===== config.mk =====
export PLATFORM = asap7
export DESIGN_NAME = mem_port_ctrl
export DESIGN_NICKNAME = d
export VERILOG_FILES = /design/src/rtl/mem_ctrl_pkg.sv /design/src/rtl/load_ext.sv /design/src/rtl/mem_port_ctrl.sv
export SDC_FILE = /design/constraint.sdc
export NUM_CORES = 1
export LEC_CHECK = 0
export ABC_AREA = 1
export BUFFER_PORTS_ARGS = -buffer_cell BUFx3_ASAP7_75t_R
export CORE_UTILIZATION = 46
export CORNER = WC
export CTS_CLUSTER_DIAMETER = 50
export DETAILED_ROUTE_END_ITERATION = 10
export MAX_ROUTING_LAYER = M5
export PLACE_DENSITY_LB_ADDON = 0.25
export SLEW_MARGIN = 20
export SYNTH_ARGS = -nofsm -noshare
export SYNTH_HDL_FRONTEND = slang
export SYNTH_SLANG_ARGS = --single-unit
export TNS_END_PERCENT = 5

===== constraint.sdc =====
# times in ps, capacitances in fF
create_clock -name clk -period 761 [get_ports clk]
set_clock_uncertainty 15 [all_clocks]
set_input_delay 152.2 -clock clk [delete_from_list [all_inputs] [get_ports clk]]
set_output_delay 152.2 -clock clk [all_outputs]
set_load 2 [all_outputs]

===== src/rtl/mem_ctrl_pkg.sv =====
// Shared types and helpers for the Memory32 port controller:
// access sizes, FSM states, requester identities and the store merge.
package mem_ctrl_pkg;

   typedef enum logic [1:0] {
      BYTE = 2'b00,
      HALF = 2'b01,
      WORD = 2'b10
   } size_t;

   typedef enum logic [1:0] {
      IDLE  = 2'd0,
      READ  = 2'd1,
      RMW   = 2'd2,
      WRITE = 2'd3
   } state_t;

   typedef enum logic {
      INSTR = 1'b0,
      DATA  = 1'b1
   } owner_t;

   // Encoding 2'b11 is accepted on the bus and behaves as a full word.
   function automatic size_t decode_size(input logic [1:0] raw);
      case (raw)
         2'b00:   decode_size = BYTE;
         2'b01:   decode_size = HALF;
         default: decode_size = WORD;
      endcase
   endfunction

   function automatic logic [31:0] merge_store(input logic [31:0] old_word,
                                               input logic [31:0] new_data,
                                               input size_t       size);
      merge_store = old_word;
      case (size)
         BYTE:    merge_store[7:0]  = new_data[7:0];
         HALF:    merge_store[15:0] = new_data[15:0];
         default: merge_store       = new_data;
      endcase
   endfunction

endpackage


===== src/rtl/load_ext.sv =====
// Load-data extractor: selects the low byte/half/word of the raw memory
// word and sign- or zero-extends it to 32 bits.
module load_ext
   import mem_ctrl_pkg::*;
(
   input  size_t       size,
   input  logic        is_unsigned,
   input  logic [31:0] raw,
   output logic [31:0] ext
);

   always_comb begin
      ext = raw;
      case (size)
         BYTE:    ext = {{24{~is_unsigned & raw[7]}}, raw[7:0]};
         HALF:    ext = {{16{~is_unsigned & raw[15]}}, raw[15:0]};
         default: ext = raw;
      endcase
   end

endmodule


===== src/rtl/mem_port_ctrl.sv =====
// Shares one Memory32 port between instruction fetch and load/store,
// round-robin arbitrated, with read-modify-write for sub-word stores.
module mem_port_ctrl
   import mem_ctrl_pkg::*;
(
   input  logic        clk,
   input  logic        rst,
   input  logic        i_req,
   input  logic [31:0] i_addr,
   output logic        i_gnt,
   output logic        i_rvalid,
   output logic [31:0] i_rdata,
   input  logic        d_req,
   input  logic        d_we,
   input  logic [1:0]  d_size,
   input  logic        d_unsigned,
   input  logic [31:0] d_addr,
   input  logic [31:0] d_wdata,
   output logic        d_gnt,
   output logic        d_done,
   output logic [31:0] d_rdata,
   output logic [31:0] mem_raddr,
   output logic [31:0] mem_waddr,
   output logic [31:0] mem_wdata,
   output logic        mem_we,
   input  logic [31:0] mem_rdata
);

   // Handshake: a requester holds req with a stable payload until it sees
   // gnt; the payload is sampled in that grant cycle, and grants only
   // happen in IDLE.
   state_t      state_q, state_d;
   owner_t      prio_q, prio_d;
   owner_t      owner_q, owner_d;
   size_t       size_q, size_d;
   logic        uns_q, uns_d;
   logic [31:0] raddr_q, raddr_d;
   logic [31:0] waddr_q, waddr_d;
   logic [31:0] wdata_q, wdata_d;

   size_t       req_size;
   logic        grant_i;
   logic        grant_d;

   assign req_size = decode_size(d_size);

   assign grant_i = (state_q == IDLE) & ~rst & i_req & (~d_req | (prio_q == INSTR));
   assign grant_d = (state_q == IDLE) & ~rst & d_req & (~i_req | (prio_q == DATA));

   always_comb begin
      state_d   = state_q;
      prio_d    = prio_q;
      owner_d   = owner_q;
      size_d    = size_q;
      uns_d     = uns_q;
      raddr_d   = raddr_q;
      waddr_d   = waddr_q;
      wdata_d   = wdata_q;
      i_gnt     = grant_i;
      d_gnt     = grant_d;
      i_rvalid  = 1'b0;
      d_done    = 1'b0;
      mem_we    = 1'b0;
      mem_raddr = raddr_q;

      case (state_q)
         IDLE: begin
            if (grant_i) begin
               mem_raddr = i_addr;
               raddr_d   = i_addr;
               owner_d   = INSTR;
               prio_d    = DATA;
               state_d   = READ;
            end else if (grant_d) begin
               owner_d = DATA;
               prio_d  = INSTR;
               if (!d_we) begin
                  mem_raddr = d_addr;
                  raddr_d   = d_addr;
                  size_d    = req_size;
                  uns_d     = d_unsigned;
                  state_d   = READ;
               end else begin
                  waddr_d = d_addr;
                  wdata_d = d_wdata;
                  if (req_size == WORD) begin
                     state_d = WRITE;
                  end else begin
                     // Memory32 always writes four bytes, so fetch the old word first.
                     mem_raddr = d_addr;
                     raddr_d   = d_addr;
                     size_d    = req_size;
                     state_d   = RMW;
                  end
               end
            end
         end
         READ: begin
            i_rvalid = (owner_q == INSTR);
            d_done   = (owner_q == DATA);
            state_d  = IDLE;
         end
         RMW: begin
            wdata_d = merge_store(mem_rdata, wdata_q, size_q);
            state_d = WRITE;
         end
         WRITE: begin
            mem_we  = 1'b1;
            d_done  = 1'b1;
            state_d = IDLE;
         end
         default: state_d = IDLE;
      endcase
   end

   always_ff @(posedge clk or posedge rst) begin
      if (rst) begin
         state_q <= IDLE;
         prio_q  <= DATA;
         owner_q <= INSTR;
         size_q  <= BYTE;
         uns_q   <= 1'b0;
         raddr_q <= '0;
         waddr_q <= '0;
         wdata_q <= '0;
      end else begin
         state_q <= state_d;
         prio_q  <= prio_d;
         owner_q <= owner_d;
         size_q  <= size_d;
         uns_q   <= uns_d;
         raddr_q <= raddr_d;
         waddr_q <= waddr_d;
         wdata_q <= wdata_d;
      end
   end

   assign mem_waddr = waddr_q;
   assign mem_wdata = wdata_q;
   assign i_rdata   = mem_rdata;

   load_ext u_load_ext (
      .size        (size_q),
      .is_unsigned (uns_q),
      .raw         (mem_rdata),
      .ext         (d_rdata)
   );

endmodule

==> results of run 1 <==
-- sequential cells by signal, summed over array words and instances, names as in the netlist --
register	count
mem_waddr	32
prio_q	1
state_q	2
owner_q	1
uns_q	1
size_q	2
raddr_q	32
mem_wdata	32
-- cell families (layout without fill, tap and decap cells) --
family                 Yosys count  after routing
AOI/OAI and AO/OA              219            219
buffers and inverters          209            439
and+or+nand+nor                179            179
DFF                            103            103
other                            1            103
-- routing by layer --
layer  track usage  part of all wire
M7               -                 0
M5          0.0377             0.053
M2           0.239              0.38
M6               -                 0
M4          0.0427              0.12
M3           0.196              0.45
-- cell usage in the layout, fill, tap and decap left out --
cell type / count
OAI21x1: 76
BUFx4: 9
TIEHIx1: 103
INVx1: 119
INVx4: 2
NOR2x1: 63
INVx2: 4
BUFx10: 1
NAND3x2: 2
NOR3x1: 2
BUFx6f: 2
AOI21x1: 66
AND3x1: 9
NOR2x2: 3
OA21x2: 34
AO21x1: 43
AND2x2: 3
NAND3x1: 24
INVx3: 4
INVx6: 1
NAND2x1: 67
BUFx24: 2
BUFx3: 284
BUFx2: 9
DFFASRHQNx1: 103
AND4x1: 2
INVx5: 1
BUFx5: 1
NAND2x2: 4
-- stage by stage --
stage               worst slack [ps]  power, mW
finish                          49.8      0.765
global route                    21.0      0.797
global placement                 113      0.700
CTS                             14.2      0.769
detailed placement               105      0.703
floorplan                       28.4      0.550
-- worst min-delay path: cells and delay by family --
kind                   cells  cell delay, ps
AOI/OAI and AO/OA          1              14
buffers and inverters      1              21
and+or+nand+nor            1              15
-- worst paths after layout --
path	cells after the start	endpoint	slack, ps
worst min register to register	1	size_q[0]	80
worst max-delay path	7	mem_raddr[14]	50
max in group asynchronous	4	mem_wdata[17]	556
worst max register to register	6	mem_wdata[24]	213
worst min-delay path	3	raddr_q[20]	60
min in group asynchronous	3	mem_waddr[14]	72
-- final cells by class --
| type | instances | area, sq um | area share |
|---|---|---|---|
| Multi-Input combinational cell | 398 | 42.2 | 0.344 |
| Sequential cell | 103 | 39.0 | 0.318 |
| Timing Repair Buffer | 296 | 26.6 | 0.217 |
| Inverter | 127 | 5.77 | 0.0470 |
| Tie cell | 103 | 4.51 | 0.0367 |
| Tap cell | 104 | 3.03 | 0.0247 |
| Clock buffer | 12 | 1.27 | 0.0103 |
| Clock inverter | 4 | 0.350 | 0.00285 |
-- power by group --
group | switching, mW | total [mW] | internal (mW)
Sequential | 0.0285 | 0.246 | 0.217
Clock | 0.0423 | 0.0676 | 0.0253
Combinational | 0.240 | 0.452 | 0.211
==> run metrics, run 1 <==
yosys warns 1; NumNets Final 1174; Slew HR 0.324; Synth top cells by count INVx1 (119), DFFASRHQNx1 (103), OAI21x1 (76); worst hold slack approximately 60 ps; total I/O pin count roughly 300; clk slew on worst S/H paths 48 ps; global-route wire length before repair 3.57 mm; Mapped Area 93.6 sq um; total die area 265 sq um; Initial Util 0.470; CP max-delay cell DFFASRHQNx1; Post-route DRC 0; outcome complete, no violations; top-count cell post-synth INVx1; unique cell type count in the Yosys netlist 25; Post-DRT Antenna Nets 0; Site Rows 52; Setup CP Type reg2out; Inst Count DP 1127; post-synth top area cell DFFASRHQNx1; dominant synthesized flop cell DFFASRHQNx1; Die Span X about 16 microns; Post-CTS Resized 0; drt first pass iters 3; DR iter-0 viols ~110; main combinational cell family by area after synthesis compound AO/OA/AOI/OAI gates; worst vdd ir between 1.5 and 2 mV; Seq/Total Area, Yosys 0.417; I/O Buffers approximately 280; crit-path cells NAND2x2 -> NOR2x2 -> NAND2x2 -> BUFx6f -> OAI21x1 -> AOI21x1 -> BUFx3; top area cells in the synthesized netlist DFFASRHQNx1 (42%), OAI21x1 (9.5%), AOI21x1 (8.2%); worst r2r src state_q[0]; max-cap violations 0; simple-gate share of the synthesized area 0.196; crit start category flop; M3 WL post-DR 1.02 mm; TritonCTS clock tree built; fin crit period 711 ps; GRT Total Usage 0.136; Critical Path AT between 500 and 600 ps; Leakage approximately 1200 nW; Top Family by Delay on Critical Path simple AND/OR/NAND/NOR gates; routed len/inst 1.99 microns; DRT M2 WL 854 microns; global route overflow 0; crit end category output pin; core area roughly 200 sq um; M4 wire len 278 microns; sink count of the clock tree 103; period utilization 0.935; fmax 1410 MHz; clk root buf BUFx4; layout cell share with drive strength beyond 1 0.351; Post-Syn Area per Cell 0.132 sq um; fill count 1121; GPL Wtd Cong 0.594; Final setup viols 0; Hold Vio Cnt, Final 0; # diodes 0; setup_tns 0 ps; slew at the pin closest to its max-slew limit 216 ps; vias per inst 6.29; Post-CTS Hold Fix Bufs 0; post-placement cell area about 120 sq um; post-synthesis compound-gate area fraction 0.254; Final Max Slew Viols 0; Post-CTS Setup Bufs 0; RSZ-0062 raised after global routing false; Max clock buf depth 2; vias post-DR between 7k and 8k; Hold Crit Start i_addr[20]; fin cells 1147; CP Buf/Inv Count 2; PwrDens 6230 nW/um^2; CP max FO 21; vias in the first global route roughly 6.9k; post-synthesis xor/xnor area fraction 0; Data required, critical path between 500 and 600 ps; Post-Syn Instances 711; area delta synth->final 31.1%; final instance area 123 sq um; Num CTS Buffers 9; Min-Delay Path Class in2reg; origin of the worst setup path state_q[0]; largest net degree at the start of global routing 104; Vert. Die Dim roughly 16 microns; Top cell by count, worst path NAND2x2; Clk Latency, worst-skew pair 95 ps; CP peak stage delay 131 ps; H-Tree Depth 3; Yosys reg bits 103; top cell type's share of synthesized area 0.417; drt total wl 2.28 mm; DP HPWL 1.76 mm; Final Core Density 0.616; adder-cell share of the synthesized area 0; FFs w/ async S/R, synth 1.00
Power figures use the tool's default switching activity.
==> run 2, diff against run 1 <==
- CELL_PAD_IN_SITES_DETAIL_PLACEMENT: not set -> 1
- CELL_PAD_IN_SITES_GLOBAL_PLACEMENT: not set -> 2
- CORE_UTILIZATION: 46 -> 27
- SKIP_CTS_REPAIR_TIMING: not set -> 1
==> run metrics, run 2 (synthesis gave the netlist of run 1 again) <==
Post-route DRC 0; Data required, critical path 594 ps; clock group share of total power 0.090; crit start category flop; H-Tree Depth 3; Clk Latency, worst-skew pair about 100 ps; fmax approximately 1400 MHz; CP max FO 12; core area 341 sq um; total die area 425 sq um; Hold Vio Cnt, Final 0; most frequent cells in the layout BUFx3 (285), INVx1 (119), DFFASRHQNx1 (103), TIEHIx1 (103), OAI21x1 (76); Leakage between 1000 and 1500 nW; clk root buf BUFx4; global route overflow 0; routed len/inst 2.21 microns; Initial Util 0.275; clk slew on worst S/H paths 49 ps; # diodes 0; crit-path cells INVx1 -> AO21x1 -> NOR2x2 -> BUFx3 -> BUFx12 -> BUFx12 -> AOI21x1 -> AOI21x1 -> BUFx3; Setup CP Type reg2out; largest net degree at the start of global routing 79; sink count of the clock tree 103; vias post-DR just over 7k; I/O Buffers 279; Final Core Density 0.365; internal power 0.454 mW; Vert. Die Dim 20.6 microns; fin crit period 723 ps; crit end category output pin; M3 usage 0.140; vias in the first global route 7095; Post-DRT Antenna Nets 0; RSZ-0062 raised after global routing false; Critical Path AT 556 ps; worst vdd ir 1.38 mV; Num CTS Buffers 9; gr busiest metal M2; slew at the pin closest to its max-slew limit 219 ps; Multi-input gate area 42.2 sq um; NumNets Final 1179; GPL Wtd Cong 0.580; outcome complete, no violations; Reg area 39.0 sq um; vias per inst 6.08; commonest non-fill, non-tap cell in the layout BUFx3; CP max-delay cell DFFASRHQNx1; Slew HR 0.316; drt first pass iters 4; area delta synth->final 33.0%; Sw Ratio 0.411; PwrDens 6200 nW/um^2; Max clock buf depth 2; GR Layer Usage M2 0.163; fill count 2128; drt total wl roughly 2.6 mm; TritonCTS clock tree built; DR iter-0 viols 85; part of the power in combinational logic 0.595; max-cap violations 0; period utilization 0.950; CP Buf/Inv Count 5; Final setup viols 0; GRT Total Usage 0.0976; global-route wire length before repair 4.02 mm; Min-Delay Path Class in2async; Die Span X 20.6 microns; CP peak stage delay ~110 ps; Reg power frac 0.315; total I/O pin count around 300; layout cell share with drive strength beyond 1 0.354; Final Max Slew Viols 0; DP HPWL 2.04 mm; Sw Pwr 0.317 mW; setup_tns 0 ps; Top Family by Delay on Critical Path buffers and inverters; M4 GRT Util 0.0381; Site Rows 68
[run 2: changes by cell type in the layout (fill, tap and decap cells not counted), moves of 2 or more]
cell	before	now
INVx5	1	4
BUFx12	0	2
BUFx6f	2	4
INVx3	4	2
[run 2: layout make-up]
| class | count | share of cell area |
|---|---|---|
| Inverter | 127 | 0.0465 |
| Clock buffer | 10 | 0.00796 |
| Multi-Input combinational cell | 398 | 0.339 |
| Tap cell | 136 | 0.0318 |
| Tie cell | 103 | 0.0362 |
| Clock inverter | 6 | 0.00679 |
| Timing Repair Buffer | 301 | 0.218 |
| Sequential cell | 103 | 0.314 |
[run 2: power by group through the flow]
stage,logic [mW],clock network (mW),registers [mW]
floorplan,0.302,0,0.247
global placement,0.458,0,0.250
detailed placement,0.459,0,0.251
CTS,0.460,0.0719,0.247
global route,0.488,0.0756,0.247
finish,0.460,0.0693,0.243
[run 2: metal layers]
layer	wire [microns]	part of all wire	vias up
M3	1170	0.45	401
M4	270	0.10	163
M7	0	0	-
M1	-	-	2746
M2	1030	0.39	3884
M5	148	0.057	0
M6	0	0	0
[run 2: per-stage QoR]
step                      hold WS, ps  area [sq um]  power [mW]  setup slack (ps)  instances
after floorplan                  75.8          98.1       0.550              28.4        813
after global placement           81.2           121       0.708              61.8       1161
after detailed placement         81.9           121       0.710              57.7       1161
after CTS                        40.9           123       0.779             0.757       1177
after global routing             34.5           125       0.810              5.64       1184
final                            42.7           125       0.772              37.9       1184
[run 2: path summary, 6_finish.rpt]
kind | depth (start not counted) | endpoint | slack, ps | start
worst min-delay path | 2 | mem_waddr[4] | 43 | rst
max in group asynchronous | 3 | prio_q | 494 | rst
worst max register to register | 6 | mem_wdata[9] | 211 | size_q[1]
worst min register to register | 3 | raddr_q[3] | 81 | raddr_q[3]
worst max-delay path | 9 | mem_raddr[21] | 38 | prio_q
min in group clk | 3 | raddr_q[17] | 54 | i_addr[17]
==> run 3, diff against run 2 <==
- CORE_UTILIZATION: 27 -> 30
- clock period: 761 -> 820 ps (I/O delays scaled with it)
==> run metrics, run 3 (synthesis gave the netlist of run 1 again) <==
outcome complete, no violations; area delta synth->final 31.6%; most frequent cells in the layout BUFx3 (283), INVx1 (119), DFFASRHQNx1 (103), TIEHIx1 (103), OAI21x1 (76); drt first pass iters 2; GPL Wtd Cong about 0.59; NumNets Final around 1.2k; Top Family by Delay on Critical Path flip-flops; vias in the first global route 7049; Setup CP Type reg2out; H-Tree Depth 3; crit start category flop; CP Buf/Inv Count 2; sink count of the clock tree between 100 and 150; # diodes 0; Min-Delay Path Class in2async; fin crit period 761 ps; core area about 300 sq um; Leakage 1240 nW; Post-route DRC 0; I/O Buffers 279; Post-DRT Antenna Nets 0; crit end category output pin; crit-path cells NAND3x2 -> NOR3x1 -> BUFx6f -> AOI21x1 -> AOI21x1 -> BUFx3; clk slew on worst S/H paths 47 ps; CP max-delay cell DFFASRHQNx1; total die area approximately 390 sq um; total I/O pin count 301; Final setup viols 0; RSZ-0062 raised after global routing false; slew at the pin closest to its max-slew limit approximately 230 ps; commonest non-fill, non-tap cell in the layout BUFx3; CP peak stage delay about 150 ps; TritonCTS clock tree built; fmax 1310 MHz; global-route wire length before repair 3.92 mm; vias post-DR between 7k and 8k; Critical Path AT between 500 and 600 ps; worst r2r src size_q[1]; Vert. Die Dim 19.7 microns; vias per inst 6.10; CP max FO 24; layout cell share with drive strength beyond 1 0.350; total power slightly above 0.7 mW; Data required, critical path between 600 and 700 ps; final instance area between 100 and 150 sq um; GRT Total Usage 0.106; Initial Util 0.303; DP HPWL 1.99 mm; PwrDens 5790 nW/um^2; max-cap violations 0; Site Rows 65; origin of the worst setup path state_q[1]; post-placement cell area 121 sq um; setup_tns 0 ps; period utilization 0.928; drt total wl 2.59 mm; global route overflow 0; worst vdd ir 1.03 mV; Hold Vio Cnt, Final 0; largest net degree at the start of global routing slightly above 80; routed len/inst ~2.2 microns; DR iter-0 viols 75; Die Span X 19.7 microns; Clk Latency, worst-skew pair 100 ps; Top cell by count, worst path AOI21x1; clk root buf BUFx4; Num CTS Buffers 9; Max clock buf depth 2; Slew HR 0.294; Final Max Slew Viols 0; fill count approximately 2.0k
[run 3: changes by cell type in the layout (fill, tap and decap cells not counted), sizes merged]
| cell | delta |
|---|---|
| BUF | -5 |
| CKINVDC | -1 |
| INV | -1 |
[run 3: worst paths after layout]
path,endpoint,slack [ps],cells after the start
min,raddr_q[5],61,2
max,mem_raddr[2],59,6
max reg2reg,mem_wdata[14],262,6
max in group asynchronous,prio_q,529,3
min reg2reg,raddr_q[10],81,3
min in group clk,raddr_q[11],70,3
[run 3: worst register-to-register path, stage delays in order (launching register included)]
cell and delay, ps:
DFFASRHQNx1 106, BUFx2 94, NAND2x1 103, NOR2x2 84
INVx2 70, NAND3x1 28, NAND2x1 28
[run 3: power breakdown]
| part | switching [mW] | leakage (nW) | internal, mW | total (mW) |
|---|---|---|---|---|
| Combinational | 0.223 | 960 | 0.195 | 0.419 |
| Sequential | 0.0268 | 256 | 0.201 | 0.228 |
| Clock | 0.0405 | 28.6 | 0.0257 | 0.0662 |
| Total | 0.291 | 1240 | 0.422 | 0.714 |
[run 3: per-stage QoR]
stage	setup WS (ps)	utilization	hold WS, ps	std cells
after floorplan	63.8	-	75.8	813
after global placement	84.7	0.392	81.0	1153
after detailed placement	80.0	0.392	81.9	1153
after CTS	50.5	0.397	55.3	1169
after global routing	27.6	0.399	50.7	1171
final	59.0	0.399	61.2	1171
[run 3: cell type report]
cell class	instances	area, sq um	share of cell area
clock inverter	4	0.335	0.00272
tap	130	3.79	0.0308
sequential	103	39.0	0.317
timing repair buffer	294	26.2	0.213
tie	103	4.51	0.0366
inverter	127	5.79	0.0470
clock buffer	12	1.37	0.0111
multi-input combinational	398	42.2	0.342
[run 3: metal layers]
layer	routed length (microns)	GRT usage	share of wire	vias up
M1	-	-	-	2732
M2	988	0.175	0.38	3862
M3	1150	0.151	0.44	382
M4	287	0.0400	0.11	168
M5	163	0.0345	0.063	0
M6	0	-	0	0
M7	0	-	0	-
